### src/rtl/execute_flag_writeback_scheduler_if.sv
// Issue, execute-unit result and flag-commit signals of execute_flag_writeback_scheduler.
// master drives issue/results/control; slave is the scheduler.
interface execute_flag_writeback_scheduler_if #(
  parameter int unsigned PTR_W = 2
);
  logic             iRESET_SYNC;
  logic             iCTRL_HOLD;
  logic             iISSUE_VALID;
  logic             iISSUE_FLAG_WRITE;
  logic [1:0]       iISSUE_UNIT;
  logic             oISSUE_BUSY;
  logic             iADDER_VALID;
  logic [4:0]       iADDER_FLAG;
  logic             iLOGIC_VALID;
  logic [4:0]       iLOGIC_FLAG;
  logic             iSHIFT_VALID;
  logic [4:0]       iSHIFT_FLAG;
  logic             iMUL_VALID;
  logic [4:0]       iMUL_FLAG;
  logic [3:0]       oUNIT_BUSY;
  logic             oFLAG_WE;
  logic [4:0]       oFLAG;
  logic             oFLAG_PENDING;
  logic [PTR_W:0]   oPENDING_COUNT;

  modport master (
    output iRESET_SYNC, iCTRL_HOLD,
    output iISSUE_VALID, iISSUE_FLAG_WRITE, iISSUE_UNIT,
    output iADDER_VALID, iADDER_FLAG, iLOGIC_VALID, iLOGIC_FLAG,
    output iSHIFT_VALID, iSHIFT_FLAG, iMUL_VALID, iMUL_FLAG,
    input  oISSUE_BUSY, oUNIT_BUSY, oFLAG_WE, oFLAG, oFLAG_PENDING, oPENDING_COUNT
  );

  modport slave (
    input  iRESET_SYNC, iCTRL_HOLD,
    input  iISSUE_VALID, iISSUE_FLAG_WRITE, iISSUE_UNIT,
    input  iADDER_VALID, iADDER_FLAG, iLOGIC_VALID, iLOGIC_FLAG,
    input  iSHIFT_VALID, iSHIFT_FLAG, iMUL_VALID, iMUL_FLAG,
    output oISSUE_BUSY, oUNIT_BUSY, oFLAG_WE, oFLAG, oFLAG_PENDING, oPENDING_COUNT
  );
endinterface

### src/rtl/execute_flag_writeback_scheduler.sv
// In-order flag commit for adder/logic/shift/mul results via an issue-order FIFO and per-unit skids.
// Optional EXECUTE_FLAG_SCHED_BYPASS_EN: a head result arriving into an empty skid commits directly.
module execute_flag_writeback_scheduler #(
  parameter int unsigned DEPTH = 4,
  parameter int unsigned PTR_W = 2
) (
  input logic iCLOCK,
  input logic inRESET,
  execute_flag_writeback_scheduler_if.slave bus
);
  localparam int unsigned UNITS = 4;
  localparam logic [PTR_W:0] FULL_COUNT = (PTR_W+1)'(DEPTH);

  typedef enum logic [1:0] {
    IDLE,
    WAIT,
    COMMIT,
    HELD
  } ctrlState_t;

  logic [1:0]       orderFifo [DEPTH];
  logic [PTR_W-1:0] wrPtr;
  logic [PTR_W-1:0] rdPtr;
  logic [PTR_W:0]   count;
  logic [UNITS-1:0] skidValid;
  logic [4:0]       skidFlag [UNITS];
  logic             flagWe;
  logic [4:0]       flag;

  logic [UNITS-1:0] unitValid;
  logic [4:0]       unitFlag [UNITS];
  logic [1:0]       headUnit;
  logic             fifoFull;
  logic             pushEn;
  logic             bypassHit;
  logic             headReady;
  ctrlState_t       ctrlState;
  logic             commitEn;
  logic             useBypass;
  logic [4:0]       commitFlag;
  logic [UNITS-1:0] captureEn;

  assign unitValid = {bus.iMUL_VALID, bus.iSHIFT_VALID, bus.iLOGIC_VALID, bus.iADDER_VALID};

  always_comb begin
    unitFlag[0] = bus.iADDER_FLAG;
    unitFlag[1] = bus.iLOGIC_FLAG;
    unitFlag[2] = bus.iSHIFT_FLAG;
    unitFlag[3] = bus.iMUL_FLAG;
  end

  assign headUnit = orderFifo[rdPtr];
  assign fifoFull = (count == FULL_COUNT);
  assign pushEn   = bus.iISSUE_VALID & bus.iISSUE_FLAG_WRITE & !fifoFull & !bus.iCTRL_HOLD;

`ifdef EXECUTE_FLAG_SCHED_BYPASS_EN
  assign bypassHit = unitValid[headUnit] & !skidValid[headUnit];
`else
  assign bypassHit = 1'b0;
`endif

  assign headReady = skidValid[headUnit] | bypassHit;

  // Control state is a pure decode of the registered count, hold and head readiness.
  always_comb begin
    ctrlState  = IDLE;
    commitEn   = 1'b0;
    useBypass  = 1'b0;
    commitFlag = skidFlag[headUnit];
    if (count != '0) begin
      if (bus.iCTRL_HOLD) begin
        ctrlState = HELD;
      end else if (headReady) begin
        ctrlState = COMMIT;
      end else begin
        ctrlState = WAIT;
      end
    end
    if (ctrlState == COMMIT) begin
      commitEn  = 1'b1;
      useBypass = !skidValid[headUnit];
      if (useBypass) begin
        commitFlag = unitFlag[headUnit];
      end
    end
  end

  // A bypassed head result never lands in its skid; busy skids drop protocol-violating results.
  always_comb begin
    captureEn = '0;
    for (int unsigned u = 0; u < UNITS; u++) begin
      captureEn[u] = unitValid[u] & !skidValid[u] & !(useBypass && (headUnit == 2'(u)));
    end
  end

  always_ff @(posedge iCLOCK) begin
    if (!inRESET) begin
      wrPtr     <= '0;
      rdPtr     <= '0;
      count     <= '0;
      skidValid <= '0;
      flagWe    <= 1'b0;
      flag      <= '0;
      for (int unsigned i = 0; i < DEPTH; i++) begin
        orderFifo[i] <= '0;
      end
      for (int unsigned u = 0; u < UNITS; u++) begin
        skidFlag[u] <= '0;
      end
    end else if (bus.iRESET_SYNC) begin
      wrPtr     <= '0;
      rdPtr     <= '0;
      count     <= '0;
      skidValid <= '0;
      flagWe    <= 1'b0;
    end else begin
      if (pushEn) begin
        orderFifo[wrPtr] <= bus.iISSUE_UNIT;
        wrPtr            <= wrPtr + PTR_W'(1);
      end
      if (commitEn) begin
        rdPtr <= rdPtr + PTR_W'(1);
      end
      case ({pushEn, commitEn})
        2'b10:   count <= count + (PTR_W+1)'(1);
        2'b01:   count <= count - (PTR_W+1)'(1);
        default: count <= count;
      endcase
      for (int unsigned u = 0; u < UNITS; u++) begin
        if (captureEn[u]) begin
          skidValid[u] <= 1'b1;
          skidFlag[u]  <= unitFlag[u];
        end else if (commitEn && (headUnit == 2'(u))) begin
          skidValid[u] <= 1'b0;
        end
      end
      flagWe <= commitEn;
      if (commitEn) begin
        flag <= commitFlag;
      end
    end
  end

  assign bus.oISSUE_BUSY    = fifoFull;
  assign bus.oUNIT_BUSY     = skidValid;
  assign bus.oFLAG_WE       = flagWe;
  assign bus.oFLAG          = flag;
  assign bus.oFLAG_PENDING  = (count != '0);
  assign bus.oPENDING_COUNT = count;
endmodule

### src/flat_wrapper.sv
// flat-port wrapper written by rule: the top's interface ports become plain ports
module execute_flag_writeback_scheduler_flat 
#(
  parameter int unsigned DEPTH = 4,
  parameter int unsigned PTR_W = 2
)
  (iCLOCK, inRESET, bus_iRESET_SYNC, bus_iCTRL_HOLD, bus_iISSUE_VALID, bus_iISSUE_FLAG_WRITE, bus_iISSUE_UNIT, bus_iADDER_VALID, bus_iADDER_FLAG, bus_iLOGIC_VALID, bus_iLOGIC_FLAG, bus_iSHIFT_VALID, bus_iSHIFT_FLAG, bus_iMUL_VALID, bus_iMUL_FLAG, bus_oISSUE_BUSY, bus_oUNIT_BUSY, bus_oFLAG_WE, bus_oFLAG, bus_oFLAG_PENDING, bus_oPENDING_COUNT);
  execute_flag_writeback_scheduler_if #(.PTR_W(PTR_W)) bus_i ();
  input logic iCLOCK;
  input logic inRESET;
  input wire logic [$bits(bus_i.iRESET_SYNC)-1:0] bus_iRESET_SYNC;
  input wire logic [$bits(bus_i.iCTRL_HOLD)-1:0] bus_iCTRL_HOLD;
  input wire logic [$bits(bus_i.iISSUE_VALID)-1:0] bus_iISSUE_VALID;
  input wire logic [$bits(bus_i.iISSUE_FLAG_WRITE)-1:0] bus_iISSUE_FLAG_WRITE;
  input wire logic [$bits(bus_i.iISSUE_UNIT)-1:0] bus_iISSUE_UNIT;
  input wire logic [$bits(bus_i.iADDER_VALID)-1:0] bus_iADDER_VALID;
  input wire logic [$bits(bus_i.iADDER_FLAG)-1:0] bus_iADDER_FLAG;
  input wire logic [$bits(bus_i.iLOGIC_VALID)-1:0] bus_iLOGIC_VALID;
  input wire logic [$bits(bus_i.iLOGIC_FLAG)-1:0] bus_iLOGIC_FLAG;
  input wire logic [$bits(bus_i.iSHIFT_VALID)-1:0] bus_iSHIFT_VALID;
  input wire logic [$bits(bus_i.iSHIFT_FLAG)-1:0] bus_iSHIFT_FLAG;
  input wire logic [$bits(bus_i.iMUL_VALID)-1:0] bus_iMUL_VALID;
  input wire logic [$bits(bus_i.iMUL_FLAG)-1:0] bus_iMUL_FLAG;
  output wire logic [$bits(bus_i.oISSUE_BUSY)-1:0] bus_oISSUE_BUSY;
  output wire logic [$bits(bus_i.oUNIT_BUSY)-1:0] bus_oUNIT_BUSY;
  output wire logic [$bits(bus_i.oFLAG_WE)-1:0] bus_oFLAG_WE;
  output wire logic [$bits(bus_i.oFLAG)-1:0] bus_oFLAG;
  output wire logic [$bits(bus_i.oFLAG_PENDING)-1:0] bus_oFLAG_PENDING;
  output wire logic [$bits(bus_i.oPENDING_COUNT)-1:0] bus_oPENDING_COUNT;
  assign bus_i.iRESET_SYNC = bus_iRESET_SYNC;
  assign bus_i.iCTRL_HOLD = bus_iCTRL_HOLD;
  assign bus_i.iISSUE_VALID = bus_iISSUE_VALID;
  assign bus_i.iISSUE_FLAG_WRITE = bus_iISSUE_FLAG_WRITE;
  assign bus_i.iISSUE_UNIT = bus_iISSUE_UNIT;
  assign bus_i.iADDER_VALID = bus_iADDER_VALID;
  assign bus_i.iADDER_FLAG = bus_iADDER_FLAG;
  assign bus_i.iLOGIC_VALID = bus_iLOGIC_VALID;
  assign bus_i.iLOGIC_FLAG = bus_iLOGIC_FLAG;
  assign bus_i.iSHIFT_VALID = bus_iSHIFT_VALID;
  assign bus_i.iSHIFT_FLAG = bus_iSHIFT_FLAG;
  assign bus_i.iMUL_VALID = bus_iMUL_VALID;
  assign bus_i.iMUL_FLAG = bus_iMUL_FLAG;
  assign bus_oISSUE_BUSY = bus_i.oISSUE_BUSY;
  assign bus_oUNIT_BUSY = bus_i.oUNIT_BUSY;
  assign bus_oFLAG_WE = bus_i.oFLAG_WE;
  assign bus_oFLAG = bus_i.oFLAG;
  assign bus_oFLAG_PENDING = bus_i.oFLAG_PENDING;
  assign bus_oPENDING_COUNT = bus_i.oPENDING_COUNT;
  execute_flag_writeback_scheduler #(.DEPTH(DEPTH), .PTR_W(PTR_W)) u_core (.iCLOCK(iCLOCK), .inRESET(inRESET), .bus(bus_i));
endmodule
### config.mk
export PLATFORM = ihp-sg13g2
export DESIGN_NAME = execute_flag_writeback_scheduler_flat
export DESIGN_NICKNAME = d
export VERILOG_FILES = /design/src/rtl/execute_flag_writeback_scheduler_if.sv /design/src/rtl/execute_flag_writeback_scheduler.sv /design/src/flat_wrapper.sv
export SDC_FILE = /design/constraint.sdc
export NUM_CORES = 1
export LEC_CHECK = 0
export ABC_AREA = 1
export BUFFER_PORTS_ARGS = -buffer_cell sg13g2_buf_2
export CAP_MARGIN = 10
export CORE_UTILIZATION = 59
export CTS_CLUSTER_SIZE = 7
export DETAILED_ROUTE_END_ITERATION = 8
export PLACE_DENSITY_LB_ADDON = 0.15
export SYNTH_ARGS = -nofsm -noshare
export SYNTH_HDL_FRONTEND = slang
export SYNTH_SLANG_ARGS = --single-unit
export TNS_END_PERCENT = 5
### constraint.sdc
create_clock -name iCLOCK -period 2.53 [get_ports iCLOCK]
set_input_delay 0.506 -clock iCLOCK [delete_from_list [all_inputs] [get_ports iCLOCK]]
set_output_delay 0.506 -clock iCLOCK [all_outputs]
set_load 0.02 [all_outputs]
==> run metrics, run 1 <==
status=complete, no violations; CP bufs+invs=2; Metal2 Use GR=21.4%; setup TNS=0 ps; clock slew at reported path FFs=40 ps; max-capacitance violation count=0; CP arrival=1790 ps; Vias=1959; fin crit period=1700 ps; # Post-CTS Setup Buffers=0; LEAKAGE=0.117 uW; maximum clock path buffer count=2; main flop type after synthesis=dfrbpq_1; drt wl/cell=21.1 um; Critical Path Most Common Cell=nand2_2; YS warnings=1; Final Max Tran Viols=0; drt via density=5.22; commonest cells in the netlist=48 x nand2_1, 47 x dfrbpq_1, 40 x o21ai_1, 35 x inv_1, 19 x nand3_1; worst-path cell chain=inv_4 -> nand2_2 -> nor2b_1 -> nor2_1 -> nor2_2 -> nand2_2 -> nand2_2 -> nor2_2 -> nor2b_2 -> nand2_2 -> nor2_2 -> buf_1 -> o21ai_1 -> a21oi_1; share of layout cells above drive strength 1=19.5%; Pwr Total=1400 uW; area leader, netlist=dfrbpq_1; antenna cells=0; kind of critical path=register to register; DRT Pass-1 Iters=4; Tapcells=0; worst skew pair latency=230 ps; Cell variety after synth=23; global-route wire length before repair=12.2 mm; most frequent cell after synthesis=nand2_1; initial DRC count=87; area share of the largest cell type after synthesis=55.0%; Layout Cells excl Fill=375; Critical Path Max Stage Delay=260 ps; Metal3 Usage GRT=11.6%; CP required=2630 ps; Post-Route WL=7.90 mm; I/O pin count=47; Placer Congestion=0.500; cts hold-fix bufs=0; CP Max Fanout=8; register bit total from synthesis=47; antenna violations before repair=0; sequential-to-total area share from yosys stat=55.0%; Fmax=590 MHz; GR peak layer=Metal2; Worst IR Drop VDD=0.00312 V; Layout fillers=324; placed insts=365; pin count of the biggest net entering global routing=9; Root Driver=buf_4; CTS tree=built; measured slew at the worst slew-check pin=320 ps; PortBufs=46; total CTS buffers=9; CORE AREA=6630 um^2; hold_sp=u_core.skidFlag[2][3]; NumNets Final=408; synth top area cells=dfrbpq_1 55%, o21ai_1 8.7%, nand2_1 8.3%; WHS=294 ps; area grow syn2layout=20.8%; die area=14200 um^2; ANT nets after route=0; synthesized area=4190 um^2; R2R Setup Slk=830 ps; GRT Util Overall=7.95%; Resized cells post-CTS=0; Die H=119 um; DRC violations left=0; die extent in x=119 um; Remaining Overflow, GRT=0; Critical Path Sink Type=register; Slew headroom=87.2%; Largest delay share family, worst path=simple AND/OR/NAND/NOR gates; Avg Synthesized Cell Area=15.2 um^2; Rows=21; Tcrit/Tclk final=67.0%; CTS H-tree depth=3; post-synthesis instance total=275; Setup-failing EPs final=0; Critical-path top delay cell=dfrbpq_1; Fin Clk Skew=3.91 ps; final number of hold-violating endpoints=0; CTS Sinks=47; RSZ-0062 raised after global routing=no; Initial Utilization=63.1%; Final HPWL DP=6.33 mm; vias in the first global route=1978; pwr/cell area=277 nW/um^2; GR Util Metal4=0%; max-fanout violation count=0; type of origin of the critical path=register; min-delay worst type=register to register
-- flip-flops by register name (all words and copies together), names as in the netlist, named ones only --
register                   cells
u_core.orderFifo               8
u_core.rdPtr                   2
u_core.bus.oUNIT_BUSY          4
u_core.skidFlag               20
u_core.bus.oFLAG               5
u_core.bus.oFLAG_WE            1
u_core.bus.oPENDING_COUNT      3
u_core.wrPtr                   2
-- layout make-up --
class	instances	area, um^2	share of cell area, %
clock buffers	9	131	2.58
clock inverters	1	5.44	0.108
inverters	38	216	4.27
multi-input cells	183	1610	31.9
flip-flops and latches	47	2300	45.5
tie cells	47	341	6.75
repair buffers	50	446	8.83
-- metrics by stage --
stage / instance area [um^2] / setup WS (ps) / utilization [%]
6_report: 5060 / 835 / 76.3
5_1_grt: 5060 / 668 / 76.3
4_1_cts: 5060 / 834 / 76.3
3_5_place_dp: 4920 / 801 / 74.2
3_3_place_gp: 4920 / 864 / 74.2
2_1_floorplan: 4520 / 1060 / -
-- report_power, final --
| group | internal [uW] | total, uW | switching (uW) |
|---|---|---|---|
| registers | 1030 | 1040 | 8.92 |
| clock network | 132 | 283 | 151 |
| logic | 30.7 | 78.5 | 47.8 |
-- worst register-to-register path, stage delays in order (launching register included) --
cell      delay (ps)
dfrbpq_1         260
inv_4             60
nand2_2           40
nor2b_1          100
nor2_1            90
nor2_2           160
nand2_2           80
nand2_2           40
nor2_2            50
nor2b_2           60
nand2_2          130
nor2_2           150
buf_1            170
o21ai_1           90
a21oi_1           80
-- logic make-up (layout without fill, tap and decap cells) --
| group | Yosys count | in the layout | synth area share (%) |
|---|---|---|---|
| AO/OA/AOI/OAI | 61 | 61 | 13.8 |
| buffers and inverters | 44 | 98 | 6.24 |
| flip-flops | 47 | 47 | 55.0 |
| other | 1 | 47 | 0.173 |
| AND/OR/NAND/NOR | 122 | 122 | 24.8 |
-- path summary, 6_finish.rpt --
kind / end / cells past startpoint
hold reg to reg: u_core.skidFlag[2][3] / 2
setup / recovery: u_core.bus.oFLAG[2] / 14
setup reg to reg: u_core.bus.oFLAG[2] / 14
hold / removal: u_core.skidFlag[2][3] / 2
-- layer usage --
metal	vias to the layer above	share of wire [%]	routed length, um
Metal1	1083	-	-
Metal2	834	56	4450
Metal3	42	41	3240
Metal4	0	2.6	204
Metal5	-	0	0
-- placed cells by master (no fill, tap or decap), types with 6 or more instances in the layout --
| cell | count |
|---|---|
| nor2_1 | 17 |
| tiehi | 47 |
| inv_1 | 36 |
| nand2_2 | 7 |
| nand2_1 | 48 |
| a22oi_1 | 6 |
| dfrbpq_1 | 47 |
| o21ai_1 | 40 |
| buf_4 | 9 |
| a21oi_1 | 12 |
| buf_2 | 46 |
| and2_1 | 7 |
| nand3_1 | 19 |
Power figures use the tool's default switching activity.
==> inputs of run 2 (changes only) <==
--- a/config.mk
+++ b/config.mk
@@ -5,10 +5,10 @@
 export SDC_FILE = /design/constraint.sdc
 export NUM_CORES = 1
 export LEC_CHECK = 0
-export ABC_AREA = 1
+export ABC_AREA = 0
 export BUFFER_PORTS_ARGS = -buffer_cell sg13g2_buf_2
 export CAP_MARGIN = 10
-export CORE_UTILIZATION = 59
+export CORE_UTILIZATION = 55
 export CTS_CLUSTER_SIZE = 7
 export DETAILED_ROUTE_END_ITERATION = 8
 export PLACE_DENSITY_LB_ADDON = 0.15
==> constraint.sdc (replaced) <==
create_clock -name iCLOCK -period 1.73 [get_ports iCLOCK]
set_input_delay 0.346 -clock iCLOCK [delete_from_list [all_inputs] [get_ports iCLOCK]]
set_output_delay 0.346 -clock iCLOCK [all_outputs]
set_load 0.02 [all_outputs]
==> run metrics, run 2 <==
die extent in x=123 um (+3.1%); Layout fillers=366 (+13%); area leader, netlist=dfrbpq_1; Resized cells post-CTS=0 (unchanged); kind of critical path=register to register; synthesized area=4250 um^2 (+1.5%); max-capacitance violation count=0 (unchanged); hold_sp=bus_iMUL_FLAG[1]; pin count of the biggest net entering global routing=9 (unchanged); fin crit period=1420 ps (-278 ps); Worst IR Drop VDD=0.00517 V (+66%); Rows=22 (+4.8%); cts hold-fix bufs=0 (unchanged); Final Max Tran Viols=0 (unchanged); Biggest register=u_core.skidFlag; Fin Clk Skew=3.65 ps (-0.257 ps); clock slew at reported path FFs=50 ps (about the same); min-delay worst type=input pin to register; worst hold path endpoint=u_core.skidFlag[3][1]; total CTS buffers=9 (unchanged); final number of hold-violating endpoints=0 (unchanged); max reg flops=20 (unchanged); area grow syn2layout=20.5%; NumNets Final=365 (-11%); CP required=1850 ps (-780 ps); LEAKAGE=0.155 uW (+33%); most frequent cell after synthesis=dfrbpq_1; post-synthesis instance total=225 (-18%); Placer Congestion=0.493 (-1.5%); Fmax=705 MHz (+20%); area share of the largest cell type after synthesis=54.2% (-0.82 points); dpl cell area=4980 um^2 (+1.3%); Setup-failing EPs final=0 (unchanged); PortBufs=46 (unchanged); pwr/cell area=402 nW/um^2 (+45%); Initial Utilization=58.5% (-4.6 points); die area=15100 um^2 (+6.2%); setup TNS=0 ps (unchanged); register bit total from synthesis=47 (unchanged); DRC violations left=0 (unchanged); Final HPWL DP=5.99 mm (-5.3%); Reg area=2300 um^2 (unchanged); initial DRC count=53 (-39%); max-fanout violation count=0 (unchanged); antenna cells=0 (unchanged); Remaining Overflow, GRT=0 (unchanged); Vias=1752 (-11%); drt wl/cell=22.0 um (+4.3%); post-route cell area=5120 um^2 (+1.2%); vias in the first global route=1826 (-7.7%); status=complete, no violations; Slew headroom=86.5% (-0.67 points); maximum clock path buffer count=2 (unchanged); Reg-to-Reg End=u_core.bus.oFLAG[4]; antenna violations before repair=0 (unchanged); RSZ-0062 raised after global routing=no; CP arrival=1540 ps (-250 ps); type of origin of the critical path=register; commonest cells in the netlist=47 x dfrbpq_1, 30 x o21ai_1, 29 x inv_1, 25 x nand3_1, 15 x nor2_1; Avg Synthesized Cell Area=18.9 um^2 (+24%); Tcrit/Tclk final=81.9% (+15 points); Die H=123 um (+3.1%); global-route wire length before repair=11.5 mm (-6.2%); CP Max Fanout=5 (-3); main flop type after synthesis=dfrbpq_1; Metal2 Routed Length=3.70 mm (-17%); Cell variety after synth=26 (+13%); sequential-to-total area share from yosys stat=54.2% (-0.82 points); CORE AREA=7260 um^2 (+9.6%); DRT Pass-1 Iters=4 (unchanged); R2R Setup Slk=310 ps (-520 ps); R2R cell count=5 (-9); Metal3 wire length=3.48 mm (+7.1%); YS warnings=1 (unchanged); # Post-CTS Setup Buffers=0 (unchanged); Min-Delay Path Depth=3 (+1); drt via density=5.28 (+1.0%); ANT nets after route=0 (unchanged); Critical Path Sink Type=register; Multi-input gate area=1650 um^2 (+1.9%); worst skew pair latency=230 ps (about the same); I/O pin count=47 (unchanged); wire length on Metal4=121 um (-41%); share of layout cells above drive strength 1=17.5% (-2.0 points); CTS tree=built; Post-Route WL=7.30 mm (-7.6%); Tapcells=0 (unchanged); CTS Sinks=47 (unchanged); measured slew at the worst slew-check pin=337 ps (+16.9 ps); GRT Util Overall=6.83% (-1.1 points); CTS H-tree depth=3 (unchanged); Root Driver=buf_4; synth top area cells=dfrbpq_1 54%, mux4_1 8.1%, o21ai_1 6.4%; most frequent cells in the layout=47 x dfrbpq_1, 47 x tiehi, 47 x buf_2
run 2: logic make-up (layout without fill, tap and decap cells):
kind of cell | Yosys count | after routing | share of synthesized area, %
compound gates | 35 | 35 | 7.60
xor+xnor | 7 | 7 | 2.39
buf+inv | 40 | 101 | 6.92
flops | 47 | 47 | 54.2
mux | 21 | 21 | 13.2
other cells | 1 | 47 | 0.171
simple gates | 74 | 74 | 15.5
run 2: final cells by class:
| class | count | share of cell area (%) |
|---|---|---|
| tie | 47 | 6.66 |
| sequential | 47 | 45.0 |
| clock buffer | 9 | 2.55 |
| inverter | 29 | 3.08 |
| multi-input combinational | 137 | 32.2 |
| timing repair buffer | 62 | 10.5 |
| clock inverter | 1 | 0.106 |
run 2: per-stage QoR:
stage | cells | hold slack, ps | setup WS (ps) | total power, uW | utilization, %
4_1_cts | 332 | 274 | 315 | 2070 | 70.5
6_report | 332 | 280 | 313 | 2060 | 70.5
3_3_place_gp | 322 | 278 | 349 | 1650 | 68.6
3_5_place_dp | 322 | 286 | 318 | 1650 | 68.6
5_1_grt | 332 | 260 | 246 | 2120 | 70.5
2_1_floorplan | 271 | 266 | 453 | 1610 | -
run 2: worst max path at each step:
stage	startpoint	to	slack [ps]	cells after the start
after detailed placement	bus_iCTRL_HOLD	u_core.orderFifo[3][0]	320	6
after global routing	register	u_core.bus.oFLAG[4]	250	5
after CTS	register	u_core.bus.oFLAG[4]	310	5
final	register	u_core.bus.oFLAG[4]	310	5
after floorplan	register	u_core.bus.oFLAG[0]	450	5
after global placement	bus_iCTRL_HOLD	u_core.orderFifo[3][0]	350	6
run 2: metal layers:
| layer | track usage [%] | vias up | part of all wire [%] |
|---|---|---|---|
| Metal3 | 11.4 | 24 | 48 |
| Metal4 | 0 | 0 | 1.7 |
| Metal2 | 16.6 | 746 | 51 |
| Metal5 | 0 | - | 0 |
| Metal1 | - | 982 | - |
run 2: power by group:
| group | internal [uW] | switching (uW) |
|---|---|---|
| Clock | 193 | 229 |
| Combinational | 53.2 | 67.6 |
| Sequential | 1500 | 13.2 |
run 2: critical path: stages, from the launching register on:
cell and delay, ps:
dfrbpq_1 200, mux4_1 270, mux4_1 300, nor3_2 230, mux2_1 220, and2_1 80
==> inputs of run 3 (changes only) <==
--- a/config.mk
+++ b/config.mk
@@ -5,10 +5,10 @@
 export SDC_FILE = /design/constraint.sdc
 export NUM_CORES = 1
 export LEC_CHECK = 0
-export ABC_AREA = 0
+export ABC_AREA = 1
 export BUFFER_PORTS_ARGS = -buffer_cell sg13g2_buf_2
 export CAP_MARGIN = 10
-export CORE_UTILIZATION = 55
+export CORE_UTILIZATION = 50
 export CTS_CLUSTER_SIZE = 7
 export DETAILED_ROUTE_END_ITERATION = 8
 export PLACE_DENSITY_LB_ADDON = 0.15
==> constraint.sdc (replaced) <==
create_clock -name iCLOCK -period 1.2 [get_ports iCLOCK]
set_input_delay 0.24 -clock iCLOCK [delete_from_list [all_inputs] [get_ports iCLOCK]]
set_output_delay 0.24 -clock iCLOCK [all_outputs]
set_load 0.02 [all_outputs]
==> run metrics, run 3 (synthesis gave the netlist of run 1 again) <==
status=complete, but fails checks; failing checks=setup timing; Vias=2081 (+19%); NumNets Final=455 (+25%); CP arrival=1470 ps (-70 ps); max-capacitance violation count=0 (unchanged); Worst IR Drop VDD=0.00647 V (+25%); Final HPWL DP=6.70 mm (+12%); global-route wire length before repair=13.4 mm (+16%); total CTS buffers=9 (unchanged); CORE AREA=7930 um^2 (+9.1%); Slew headroom=92.9% (+6.3 points); Tcrit/Tclk final=114% (+32 points); drt via density=4.86 (-7.9%); Pwr Total=3050 uW (+48%); clock group share of total power=22.4% (+1.9 points); R2R cell count=13 (+8); GRT Util Overall=7.58% (+0.75 points); worst setup margin=-166 ps (-478 ps); Setup-failing EPs final=14 (+14); Tapcells=0 (unchanged); drt wl/cell=18.9 um (-14%); final number of hold-violating endpoints=0 (unchanged); CTS H-tree depth=3 (unchanged); Final Max Tran Viols=0 (unchanged); max-fanout violation count=0 (unchanged); Critical Path Sink Type=register; vias in the first global route=2273 (+24%); pin count of the biggest net entering global routing=9 (unchanged); Reg power frac=71.6% (-2.0 points); Placer Congestion=0.495 (+0.47%); clock slew at reported path FFs=50 ps (about the same); share of layout cells above drive strength 1=22.7% (+5.2 points); Root Driver=buf_4; Net Switching=472 uW (+52%); R2R Setup Slk=-170 ps (-480 ps); I/O pin count=47 (unchanged); Gate power share=6.0% (about the same); initial DRC count=89 (+68%); Worst setup endpoint=u_core.bus.oPENDING_COUNT[0]; CTS tree=built; antenna violations before repair=0 (unchanged); type of origin of the critical path=register; Remaining Overflow, GRT=0 (unchanged); Post-Route WL=8.09 mm (+11%); CTS Sinks=47 (unchanged); pwr/cell area=551 nW/um^2 (+37%); Fmax=732 MHz (+3.8%); DRT Pass-1 Iters=4 (unchanged); die area=16000 um^2 (+5.9%); Fin Clk Skew=6.18 ps (+2.52 ps); maximum clock path buffer count=2 (unchanged); kind of critical path=register to register; area grow syn2layout=32.3%; CP required=1310 ps (-540 ps); ANT nets after route=0 (unchanged); die extent in x=126 um (+2.9%); CP Max Fanout=5 (unchanged); cts hold-fix bufs=0 (unchanged); Rows=23 (+4.5%); switching share of power=15.5% (+0.42 points); Die H=126 um (+2.9%); antenna cells=0 (unchanged); Biggest register=u_core.skidFlag; PortBufs=46 (unchanged); Initial Utilization=52.8% (-5.7 points); setup TNS=-1490 ps (-1490 ps); Reg-to-Reg End=u_core.bus.oPENDING_COUNT[0]; worst skew pair latency=230 ps (about the same); RSZ-0062 raised after global routing=yes; most common cell after layout, fill and taps aside=buf_2; max reg flops=20 (unchanged); LEAKAGE=0.171 uW (+10%); fin crit period=1370 ps (-51.6 ps); DRC violations left=0 (unchanged); Int Power=2580 uW (+47%); most frequent cells in the layout=52 x buf_2, 49 x buf_1, 47 x tiehi; min-delay worst type=input pin to register; measured slew at the worst slew-check pin=179 ps (-159 ps)
run 3: cell count changes in the layout (fill, tap and decap cells not counted), sizes merged, moves of 7 or more:
cell   change
buf       +41
nor2       +7
mux2      -12
o21ai     +10
mux4       -9
a21oi      +9
inv        +9
nand2     +49
run 3: worst min path at each step:
| stage | from | endpoint | depth (start not counted) |
|---|---|---|---|
| global route | bus_iLOGIC_FLAG[2] | u_core.skidFlag[1][2] | 3 |
| CTS | bus_iLOGIC_FLAG[4] | u_core.skidFlag[1][4] | 3 |
| global placement | u_core.rdPtr[1] | u_core.rdPtr[1] | 1 |
| floorplan | u_core.rdPtr[1] | register | 1 |
| finish | bus_iLOGIC_FLAG[4] | u_core.skidFlag[1][4] | 3 |
| detailed placement | u_core.rdPtr[1] | register | 1 |
run 3: worst max-delay path, cell delays in order, from the launching register on:
cell	delay [ps]
dfrbpq_2	220
inv_4	50
nand2_2	50
nor2b_2	90
nor2_2	90
nand3_1	100
nand2_1	60
nor2_2	50
nor2b_2	70
buf_1	80
nand3_1	150
nand2_1	90
nand2b_1	80
a21oi_2	70
run 3: stage by stage:
| step | area, um^2 | hold slack [ps] | util, % | setup slack (ps) | std cells |
|---|---|---|---|---|---|
| floorplan | 4520 | 257 | - | -50.0 | 321 |
| global placement | 5270 | 278 | 66.5 | -105 | 410 |
| detailed placement | 5270 | 280 | 66.5 | -173 | 410 |
| CTS | 5500 | 169 | 69.3 | -138 | 428 |
| global route | 5540 | 163 | 69.8 | -293 | 428 |
| finish | 5540 | 180 | 69.8 | -166 | 428 |
run 3: cell type report:
type	instances	area, um^2
clock inverters	1	5.44
flip-flops and latches	47	2310
clock buffers	15	174
tie cells	47	341
inverters	38	216
repair buffers	97	822
multi-input cells	183	1670
fillers	421	2390
run 3: power groups by stage:
stage / combinational (uW) / clock (uW) / sequential [uW]
3_5_place_dp: 175 / 0 / 2210
4_1_cts: 178 / 696 / 2180
3_3_place_gp: 171 / 0 / 2210
5_1_grt: 206 / 762 / 2180
6_report: 182 / 682 / 2180
2_1_floorplan: 93.2 / 0 / 2210
run 3: timing repair:
| item | CTS | global route |
|---|---|---|
| endpoints found under the setup margin | 17 | 27 |
| setup buffers | 2 | 0 |
| gates resized for setup | 8 | 10 |
| pin swaps | 10 | 0 |
run 3: layer usage:
layer	part of all wire [%]	GRT usage, %	wire length (um)
Metal2	54	18.3	4370
Metal3	45	12.7	3630
Metal4	1.1	0	86
Metal5	0	0	0
